$ cat src/rtl/word_byte_serializer_pkg.sv
// Shared types and constants for the word-to-byte serializer.
package word_byte_serializer_pkg;

  localparam int unsigned WORD_W = 32;
  localparam int unsigned BYTE_W = 8;
  localparam int unsigned CNT_W  = 2;

  typedef enum logic {
    ST_IDLE = 1'b0,
    ST_SEND = 1'b1
  } state_t;

  // Lane 0 is the most significant byte of the word.
  localparam logic [CNT_W-1:0] LANE_B3 = 2'd0;
  localparam logic [CNT_W-1:0] LANE_B2 = 2'd1;
  localparam logic [CNT_W-1:0] LANE_B1 = 2'd2;
  localparam logic [CNT_W-1:0] LANE_B0 = 2'd3;

  localparam logic [CNT_W-1:0] LEN_MAX = 2'd3;

  typedef struct packed {
    logic [WORD_W-1:0] data;
    logic [CNT_W-1:0]  len;
  } word_beat_t;

  // Map the position within the byte stream onto a physical byte lane.
  function automatic logic [CNT_W-1:0] lane_of(input logic [CNT_W-1:0] idx,
                                               input bit msb_first);
    return msb_first ? idx : CNT_W'(LANE_B0 - idx);
  endfunction

endpackage

$ cat src/rtl/word_byte_serializer_byte_lane_select.sv
// Combinational byte-lane extractor: lane 0 is bits [31:24].
module byte_lane_select
  import word_byte_serializer_pkg::*;
(
  input  logic [WORD_W-1:0] word,
  input  logic [CNT_W-1:0]  lane,
  output logic [BYTE_W-1:0] lane_byte
);

  always_comb begin
    lane_byte = '0;
    unique case (lane)
      LANE_B3: lane_byte = word[31:24];
      LANE_B2: lane_byte = word[23:16];
      LANE_B1: lane_byte = word[15:8];
      LANE_B0: lane_byte = word[7:0];
      default: lane_byte = '0;
    endcase
  end

endmodule

$ cat src/rtl/word_byte_serializer.sv
// Serializes a 32-bit word into a valid/ready byte stream with zero-bubble
// back-to-back word acceptance on the last byte.
module word_byte_serializer
  import word_byte_serializer_pkg::*;
#(
  parameter bit MSB_FIRST = 1'b1,
  parameter bit FIXED_LEN = 1'b0
) (
  input  logic              clk,
  input  logic              reset_n,
  input  logic              in_valid,
  output logic              in_ready,
  input  logic [WORD_W-1:0] in_data,
  input  logic [CNT_W-1:0]  in_nbytes,
  output logic              out_valid,
  input  logic              out_ready,
  output logic [BYTE_W-1:0] out_data,
  output logic              out_last,
  output logic              busy
);

  state_t            state, state_n;
  word_beat_t        held, held_n;
  logic [CNT_W-1:0]  idx, idx_n;
  logic              out_valid_n, out_last_n;
  logic [BYTE_W-1:0] out_data_n;

  logic              beat, accept;
  logic [WORD_W-1:0] sel_word;
  logic [CNT_W-1:0]  sel_idx, sel_len;
  logic [BYTE_W-1:0] lane_byte;

  assign beat     = out_valid && out_ready;
  assign in_ready = (state == ST_IDLE) || (beat && out_last);
  assign accept   = in_valid && in_ready;
  assign busy     = (state == ST_SEND);

  // Source of the byte loaded next: a fresh word on accept, else the held word.
  always_comb begin
    sel_word = held.data;
    sel_idx  = CNT_W'(idx + 1'b1);
    sel_len  = held.len;
    if (accept) begin
      sel_word = in_data;
      sel_idx  = '0;
      sel_len  = FIXED_LEN ? LEN_MAX : in_nbytes;
    end
  end

  byte_lane_select u_lane_select (
    .word      (sel_word),
    .lane      (lane_of(sel_idx, MSB_FIRST)),
    .lane_byte (lane_byte)
  );

  always_ff @(posedge clk or negedge reset_n) begin
    if (!reset_n) begin
      state     <= ST_IDLE;
      held      <= '0;
      idx       <= '0;
      out_valid <= 1'b0;
      out_data  <= '0;
      out_last  <= 1'b0;
    end else begin
      state     <= state_n;
      held      <= held_n;
      idx       <= idx_n;
      out_valid <= out_valid_n;
      out_data  <= out_data_n;
      out_last  <= out_last_n;
    end
  end

  // Accept has priority: it also covers the last-beat-plus-new-word case.
  always_comb begin
    state_n     = state;
    held_n      = held;
    idx_n       = idx;
    out_valid_n = out_valid;
    out_data_n  = out_data;
    out_last_n  = out_last;
    if (accept) begin
      state_n     = ST_SEND;
      held_n      = '{data: in_data, len: sel_len};
      idx_n       = '0;
      out_valid_n = 1'b1;
      out_data_n  = lane_byte;
      out_last_n  = (sel_idx == sel_len);
    end else if (beat && out_last) begin
      state_n     = ST_IDLE;
      idx_n       = '0;
      out_valid_n = 1'b0;
      out_data_n  = '0;
      out_last_n  = 1'b0;
    end else if (beat) begin
      idx_n      = sel_idx;
      out_data_n = lane_byte;
      out_last_n = (sel_idx == held.len);
    end
  end

endmodule

$ cat config.mk
export PLATFORM = asap7
export DESIGN_NAME = word_byte_serializer
export DESIGN_NICKNAME = d
export VERILOG_FILES = /design/src/rtl/word_byte_serializer_pkg.sv /design/src/rtl/word_byte_serializer_byte_lane_select.sv /design/src/rtl/word_byte_serializer.sv
export SDC_FILE = /design/constraint.sdc
export NUM_CORES = 1
export LEC_CHECK = 0
export BUFFER_PORTS_ARGS = -buffer_cell BUFx2_ASAP7_75t_R
export CAP_MARGIN = 0
export CORE_MARGIN = 1
export CORE_UTILIZATION = 51
export CORNER = TC
export DETAILED_ROUTE_END_ITERATION = 8
export GPL_ROUTABILITY_DRIVEN = 0
export GPL_TIMING_DRIVEN = 0
export PLACE_DENSITY_LB_ADDON = 0.1
export SKIP_LAST_GASP = 1
export SYNTH_ARGS = -nofsm -noshare
export SYNTH_HDL_FRONTEND = slang
export SYNTH_SLANG_ARGS = --single-unit
$ cat constraint.sdc
# times in ps, capacitances in fF
create_clock -name clk -period 300 [get_ports clk]
set_input_delay 15 -clock clk [delete_from_list [all_inputs] [get_ports clk]]
set_output_delay 15 -clock clk [all_outputs]
set_load 0.5 [all_outputs]
==> flow_summary_export.csv, run 1 <==
group,metric,value,unit
final_layout,fillers,364,
power_and_ir_drop,power,0.9512,mW
clock_tree,clk_latency,58,ps
clock_tree,cts_tree,"done",
placement,dpl-instance-area,42.59,sq um
critical_path,crit_family,"buffers and inverters",
sta,fin_crit_sh,92.16,%
critical_path,cp_max_fo,10,
floorplanning,die_area,106.5,sq um
sta,timing.hold.ws,1.511,ps
routing,vias_per_cell,6.174,
critical_path,crit_required,285,ps
floorplanning,core,66.92,sq um
outcome,status,"complete, no violations",
clock_tree,cts_inserted_buffers,5,
routing,firstDrtPassIters,3,
global_route,grt_max_degree,47,
routing,wirelength,778,microns
critical_path,path_class,"flip-flop to primary output",
clock_tree,clock_sinks,46,
worst_hold_path,min_path_type,"primary input to flip-flop",
logic_synthesis,synth.yosys.seq_area_share,49.40,%
clock_tree,htreeDepth,2,
final_layout,drive_gt1_share,42.69,%
critical_path,critical_path.slowest_cell,"DFFASRHQNx1",
clock_tree,cts-root-buf,"BUFx2",
sta,tightest_slew,204.2,ps
sta,fin_crit,276.5,ps
placement,portBuffers,49,
sta,hold_viol_final,0,
sta,rsz0062_at_grt,"no",
power_and_ir_drop,ir_worst_vdd,0.004519,V
routing,wl_m2,283,microns
critical_path,cp_common_cell,"BUFx2",
power_and_ir_drop,powerDensity,19720,nW/um^2
sta,relSlewSlack,36.17,%
routing,wl_m4,82,microns
logic_synthesis,synth_seq_cells,46,
sta,tns,0,ps
logic_synthesis,synth_cell_types,26,
final_layout,nets,454,
routing,drtAntennaViolNets,0,
critical_path,worst_setup_path_start_kind,"flip-flop",
critical_path,crit_buf_inv,4,
global_route,overflow,0,
critical_path,path_cells,"INVx3 > AO21x1 > BUFx6f > BUFx2 > BUFx2",
floorplanning,die_y,10.32,microns
clock_tree,clock_path_buffers,2,
routing,wl_m3,383,microns
critical_path,max_stage_delay,81,ps
flow_run,cap_violations,0,
routing,routedWlPerCell,1.631,microns
floorplanning,placementRows,30,
logic_synthesis,synth_cells,249,
routing,drc,0,
clock_tree,cts_setup_buffers,0,
logic_synthesis,synth.avg_cell_area,0.1418,sq um
final_layout,final_cell_area,48.23,sq um
placement,dp_hpwl,528.5,microns
logic_synthesis,synth-warning-count,1,
global_route,first_global_vias,2728,
sta,fmax,3.617,GHz
logic_synthesis,synth_area,35.30,sq um
routing,num_vias,2945,
final_layout,diodes,0,
clock_tree,clkSlewWorstSetupHoldPaths,42,ps
final_layout,synthToLayoutAreaGrowth,36.64,%
critical_path,end_kind,"primary output",
floorplanning,io_pins,50,
global_route,grt_pass1_wl,1267,microns
sta,finalClockSkew,6.603,ps
floorplanning,start_util,52.74,%
floorplanning,dieWidth,10.32,microns
sta,setup_viol,0,
routing,drt_iter0_markers,77,
power_and_ir_drop,p_leak,31.42,nW
critical_path,arrival,261,ps
sta,maxSlewViolCount,0,
global_route,grt_util_all_layers,9.201,%
## logic make-up after synthesis
kind of cell           Yosys count  synth area share [%]
flip-flops                      46                 49.40
AND/OR/NAND/NOR                 65                 16.36
AO/OA/AOI/OAI                   87                 24.82
XOR/XNOR                         1                0.4544
buffers and inverters           49                 8.839
other                            1                0.1239
## final cells by class
cell class,count,area [sq um],share of cell area (%)
clock buffers,7,0.7436,1.542
clock inverters,1,0.08748,0.1814
well taps,60,1.750,3.628
inverters,29,1.312,2.721
tie cells,46,2.012,4.172
repair buffers,115,8.384,17.38
multi-input cells,153,14.70,30.47
plain buffers,20,1.808,3.748
flip-flops and latches,46,17.44,36.15
## placed cells by master, fill, tap and decap left out, types with 2 or more instances in the layout
cell type    count
BUFx2          132
AO21x1          48
DFFASRHQNx1     46
TIEHIx1         46
INVx1           27
NOR2x1          21
OA21x2          17
AND3x1          17
NAND2x1         16
OA211x2          7
AND2x2           6
AO221x1          6
BUFx6f           4
BUFx3            4
AO32x1           3
AOI22x1          2
OAI21x1          2
OR3x1            2
## report_power, final
part	total [mW]	internal (mW)	switching, mW
sequential	0.368	0.310	0.0580
clock	0.103	0.0437	0.0591
combinational	0.481	0.263	0.218
## per-stage QoR
| stage | std cells | worst slack [ps] | util (%) |
|---|---|---|---|
| after floorplan | 294 | 44.67 | - |
| after global placement | 403 | 33.60 | 63.64 |
| after detailed placement | 403 | 33.54 | 63.64 |
| after CTS | 469 | 24.06 | 71.20 |
| after global routing | 477 | 14.55 | 72.07 |
| final | 477 | 23.51 | 72.07 |
## state kept, by name, indices dropped and copies added, names as in the netlist
register  count
idx           2
busy          1
held         34
out_last      1
out_data      8
## layer usage
| metal | global-route usage [%] | part of all wire [%] |
|---|---|---|
| M2 | 20.99 | 36 |
| M7 | 0 | 0 |
| M4 | 2.582 | 11 |
| M3 | 18.36 | 49 |
| M6 | 0 | 0 |
| M5 | 2.960 | 3.6 |
## worst min-delay path: stages
cell	delay, ps
BUFx2	15
BUFx2	18
AND3x1	15
AO21x1	17
## synthesized netlist by cell type
cell         count  area [sq um]
OA22x2           1        0.1458
AO221x1          6        0.8748
OA211x2          7        0.8165
NAND2x1         16         1.400
NOR2x1          21         1.837
TIEHIx1          1       0.04374
XNOR2x2          1        0.1604
OAI21x1          2        0.2333
AND2x2           6        0.5249
AOI21x1          1        0.1166
INVx3            1       0.07290
AO21x1          48         4.199
OR3x1            2        0.1750
OA21x2          17         1.735
INVx1           27         1.181
AND2x4           1        0.1458
INVx2            1       0.05832
AND3x1          17         1.487
BUFx2           12        0.8748
OR4x1            1        0.1021
BUFx6f           4        0.5832
DFFASRHQNx1     46         17.44
AOI22x1          2        0.2916
BUFx3            4        0.3499
AO32x1           3        0.3499
AND4x1           1        0.1021
## what timing repair did
item                                   4_1_cts  5_1_grt
hold buffers                                58        8
resized for setup                            0        0
endpoints found under the hold margin       89        8
## final timing paths
check	slack (ps)	depth (start not counted)	startpoint	to
setup / recovery	24	5	out_last	in_ready
hold / removal	2	4	in_data[26]	held[28]
setup reg to reg	32	8	out_last	out_last
hold reg to reg	65	1	out_last	out_last
max in group asynchronous	249	2	reset_n	idx[1]
min in group asynchronous	2	2	reset_n	held[23]
Note: power is estimated with default switching activity, not from simulation.
==> run 2, diff against run 1 <==
- MAX_ROUTING_LAYER: unset -> M5
==> flow_summary_export.csv, run 2 (synthesis gave the netlist of run 1 again) <==
group,metric,value,unit
global_route,grt_max_degree,47,
routing,routedWlPerCell,1.646,microns
critical_path,rr_startpoint,"out_last",
clock_tree,clk_latency,58,ps
sta,rsz0062_at_grt,"no",
critical_path,crit_required,285,ps
clock_tree,cts_resized,0,
sta,fin_crit_sh,92.04,%
final_layout,layout_commonest_cell,"BUFx2",
sta,tns,0,ps
floorplanning,die_y,10.32,microns
placement,dp_hpwl,528.5,microns
power_and_ir_drop,powerDensity,19740,nW/um^2
routing,firstDrtPassIters,4,
global_route,grt_pass1_wl,1272,microns
routing,drc,0,
clock_tree,postCtsHoldBufs,58,
final_layout,drive_gt1_share,42.69,%
final_layout,largest_register_ffs,34,
critical_path,r2r_slack,31,ps
floorplanning,placementRows,30,
final_layout,final_cell_mix,"BUFx2, AO21x1, DFFASRHQNx1, TIEHIx1, INVx1",
final_layout,fillers,364,
floorplanning,start_util,52.74,%
critical_path,path_class,"flip-flop to primary output",
clock_tree,clock_path_buffers,2,
final_layout,diodes,0,
global_route,overflow,0,
sta,fmax,3.622,GHz
routing,drt_iter0_markers,66,
power_and_ir_drop,p_leak,31.42,nW
floorplanning,dieWidth,10.32,microns
clock_tree,htreeDepth,2,
routing,drtAntennaViolNets,0,
worst_hold_path,min_path_type,"primary input to async pin",
clock_tree,cts-root-buf,"BUFx2",
global_route,grt_util_all_layers,11.98,%
critical_path,worst_setup_path_start_kind,"flip-flop",
clock_tree,clock_sinks,46,
sta,hold_viol_final,0,
clock_tree,cts_setup_buffers,0,
floorplanning,die_area,106.5,sq um
critical_path,cp_max_fo,10,
clock_tree,clkSlewWorstSetupHoldPaths,44,ps
flow_run,cap_violations,0,
final_layout,final_cell_area,48.23,sq um
routing,wl_m3,391,microns
critical_path,arrival,261,ps
critical_path,end_kind,"primary output",
critical_path,r2r_cells,8,
outcome,status,"complete, no violations",
sta,timing.hold.ws,0.9178,ps
power_and_ir_drop,ir_worst_vdd,0.004505,V
routing,wirelength,785,microns
placement,portBuffers,49,
global_route,first_global_vias,2703,
clock_tree,cts_tree,"done",
floorplanning,core,66.92,sq um
final_layout,reg.largest.list,"held x34, out_data x8, idx x2",
sta,setup_viol,0,
clock_tree,cts_inserted_buffers,5,
routing,num_vias,2987,
placement,dpl-instance-area,42.59,sq um
routing,wl_m4,73,microns
final_layout,synthToLayoutAreaGrowth,36.64,%
routing,vias_per_cell,6.262,
sta,relSlewSlack,36.06,%
sta,maxSlewViolCount,0,
routing,wl_m2,294,microns
critical_path,r2r_end,"out_last",
sta,tightest_slew,204.6,ps
final_layout,nets,454,
final_layout,largest_register,"held",
sta,fin_crit,276.1,ps
sta,finalClockSkew,7.010,ps
floorplanning,io_pins,50,
-- run 2: worst max-delay path by stage --
| stage | slack [ps] | from | cells after the start | endpoint |
|---|---|---|---|---|
| 2_1_floorplan | 45 | out_last | 8 | out_last |
| 3_3_place_gp | 34 | out_last | 8 | out_last |
| 3_5_place_dp | 33 | out_last | 8 | out_last |
| 4_1_cts | 24 | out_last | 5 | in_ready |
| 5_1_grt | 14 | out_last | 5 | in_ready |
| 6_report | 24 | out_last | 5 | in_ready |
-- run 2: routing by layer --
metal  up-vias  part of all wire [%]  track usage (%)
M4          30                   9.3            1.946
M2        1622                    37            21.47
M6           0                     0                -
M3         213                    50            18.67
M5           0                   3.3            2.687
M7           -                     0                -
M1        1122                     -                -
-- run 2: critical path, stage by stage, from the launching register on --
cell and delay [ps]:
DFFASRHQNx1 81, INVx3 17, AO21x1 22, BUFx6f 22, BUFx2 35, BUFx2 27
-- run 2: per-stage QoR --
stage / power (mW) / std cells / worst slack (ps) / util (%)
6_report: 0.9521 / 477 / 23.88 / 72.07
5_1_grt: 0.9868 / 477 / 14.42 / 72.07
4_1_cts: 0.9493 / 469 / 24.01 / 71.20
3_5_place_dp: 0.8393 / 403 / 33.47 / 63.64
3_3_place_gp: 0.8340 / 403 / 33.54 / 63.64
2_1_floorplan: 0.7531 / 294 / 44.67 / -
-- run 2: area by class of cell --
type,count,area [sq um],area share [%]
Timing Repair Buffer,115,8.384,17.38
Sequential cell,46,17.44,36.15
Tie cell,46,2.012,4.172
Clock inverter,1,0.08748,0.1814
Inverter,29,1.312,2.721
Tap cell,60,1.750,3.628
Clock buffer,7,0.7436,1.542
Buffer,20,1.808,3.748
Multi-Input combinational cell,153,14.70,30.47
-- run 2: power breakdown --
| group | switching (mW) | total (mW) | internal [mW] | leakage (nW) |
|---|---|---|---|---|
| sequential | 0.0579 | 0.368 | 0.310 | 7.94 |
| clock | 0.0593 | 0.103 | 0.0437 | 0.989 |
| combinational | 0.219 | 0.481 | 0.263 | 22.5 |
==> run 3, diff against run 2 <==
- CORE_UTILIZATION: 51 -> 30
- SLEW_MARGIN: unset -> 20
==> flow_summary_export.csv, run 3 (synthesis gave the netlist of run 1 again) <==
group,metric,value,unit
sta,fin_crit,276.0,ps
sta,finalWorstSetupSlack,24.01,ps
critical_path,arrival,261,ps
critical_path,crit_buf_inv,4,
clock_tree,cts_resized,0,
critical_path,rr_startpoint,"out_last",
clock_tree,clkSlewWorstSetupHoldPaths,27,ps
power_and_ir_drop,p_leak,30.89,nW
routing,drt_iter0_markers,60,
placement,dp_hpwl,599.1,microns
final_layout,drive_gt1_share,41.13,%
floorplanning,core,113.7,sq um
routing,vias_per_cell,5.802,
floorplanning,dieWidth,12.85,microns
clock_tree,cts_inserted_buffers,5,
worst_hold_path,min_path_type,"primary input to flip-flop",
sta,relSlewSlack,35.41,%
clock_tree,cts_tree,"done",
sta,tns,0,ps
power_and_ir_drop,ir_worst_vdd,0.005286,V
final_layout,nets,443,
placement,place_ws,29.96,ps
critical_path,cp_max_fo,10,
global_route,overflow,0,
sta,rsz0062_at_grt,"no",
critical_path,crit_required,285,ps
sta,fin_crit_sh,92.00,%
final_layout,synthToLayoutAreaGrowth,36.23,%
critical_path,r2r_end,"out_data[5]",
flow_run,cap_violations,0,
sta,timing.hold.ws,2.090,ps
clock_tree,cts_setup_buffers,0,
critical_path,r2r_slack,33,ps
final_layout,largest_register,"held",
outcome,status,"complete, no violations",
sta,maxSlewViolCount,0,
floorplanning,die_y,12.85,microns
routing,wl_m4,42,microns
worst_hold_path,min_from,"in_data[12]",
clock_tree,clock_sinks,46,
global_route,grt_pass1_wl,1327,microns
sta,finalClockSkew,4.040,ps
critical_path,max_stage_delay,79,ps
critical_path,worst_setup_path_start_kind,"flip-flop",
floorplanning,io_pins,50,
critical_path,crit_family,"buffers and inverters",
clock_tree,htreeDepth,2,
sta,fmax,3.623,GHz
final_layout,diodes,0,
routing,drc,0,
final_layout,reg.largest.list,"held x34, out_data x8, idx x2",
critical_path,end_kind,"primary output",
critical_path,path_cells,"INVx3 > AO21x1 > BUFx6f > BUFx2 > BUFx2",
critical_path,cp_common_cell,"BUFx2",
final_layout,layout_commonest_cell,"BUFx2",
clock_tree,clk_latency,58,ps
worst_hold_path,hold_depth,4,
placement,portBuffers,49,
critical_path,critical_path.slowest_cell,"DFFASRHQNx1",
routing,wl_m2,363,microns
sta,setup_viol,0,
routing,firstDrtPassIters,3,
critical_path,path_class,"flip-flop to primary output",
sta,tightest_slew,206.7,ps
critical_path,r2r_cells,7,
floorplanning,start_util,31.04,%
routing,routedWlPerCell,1.717,microns
global_route,first_global_vias,2708,
clock_tree,cts-root-buf,"BUFx4",
routing,wl_m3,397,microns
worst_hold_path,hold_end,"held[14]",
routing,drtAntennaViolNets,0,
floorplanning,placementRows,39,
final_layout,largest_register_ffs,34,
clock_tree,clock_path_buffers,2,
global_route,grt_util_all_layers,8.355,%
final_layout,final_cell_mix,"BUFx2, AO21x1, DFFASRHQNx1, TIEHIx1, INVx1",
global_route,grt_max_degree,47,
routing,num_vias,2808,
floorplanning,die_area,165.0,sq um
routing,wirelength,831,microns
sta,hold_viol_final,0,
power_and_ir_drop,powerDensity,20080,nW/um^2
[run 3: cell count changes in the layout (fill, tap and decap cells not counted), sizes merged]
| cell | previous run | this run |
|---|---|---|
| BUF | 142 | 132 |
| INV | 30 | 29 |
[run 3: layout make-up]
class	count	area [sq um]
Buffer	20	1.808
Sequential cell	46	17.44
Inverter	29	1.312
Timing Repair Buffer	104	7.582
Tie cell	46	2.012
Fill cell	654	65.64
Tap cell	78	2.274
Multi-Input combinational cell	153	14.70
Clock buffer	8	0.9623
[run 3: what timing repair did]
action,CTS,global route
setup endpoints to repair,0,0
hold buffers,55,0
endpoints found under the hold margin,51,0
[run 3: routing by layer]
| layer | share of wire [%] | track usage, % |
|---|---|---|
| M7 | 0 | - |
| M6 | 0 | - |
| M5 | 3.4 | 1.846 |
| M4 | 5.1 | 1.667 |
| M3 | 48 | 12.50 |
| M2 | 44 | 15.37 |
[run 3: worst min-delay path: cells and delay by family]
kind | cells | cell delay, ps
buffers and inverters | 2 | 32
AO/OA/AOI/OAI | 1 | 17
AND/OR/NAND/NOR | 1 | 14
[run 3: worst max-delay path by stage]
stage | from | end | slack [ps] | cells past startpoint
2_1_floorplan | out_last | out_last | 45 | 8
3_3_place_gp | out_last | out_last | 30 | 8
3_5_place_dp | out_last | out_last | 30 | 8
4_1_cts | out_last | in_ready | 22 | 5
5_1_grt | out_last | in_ready | 12 | 5
6_report | out_last | in_ready | 24 | 5
[run 3: power breakdown]
part	switching, mW	internal (mW)
registers	0.0577	0.311
logic	0.219	0.261
clock network	0.0588	0.0586
total	0.335	0.630
[run 3: per-stage QoR]
step           utilization, %  instances  total power [mW]  instance area (sq um)
3_5_place_dp            37.91        421            0.8455                  43.11
2_1_floorplan               -        294            0.7531                  37.27
4_1_cts                 42.28        484            0.9725                  48.08
6_report                42.28        484            0.9655                  48.08
5_1_grt                 42.28        484             1.009                  48.08
3_3_place_gp            37.91        421            0.8434                  43.11
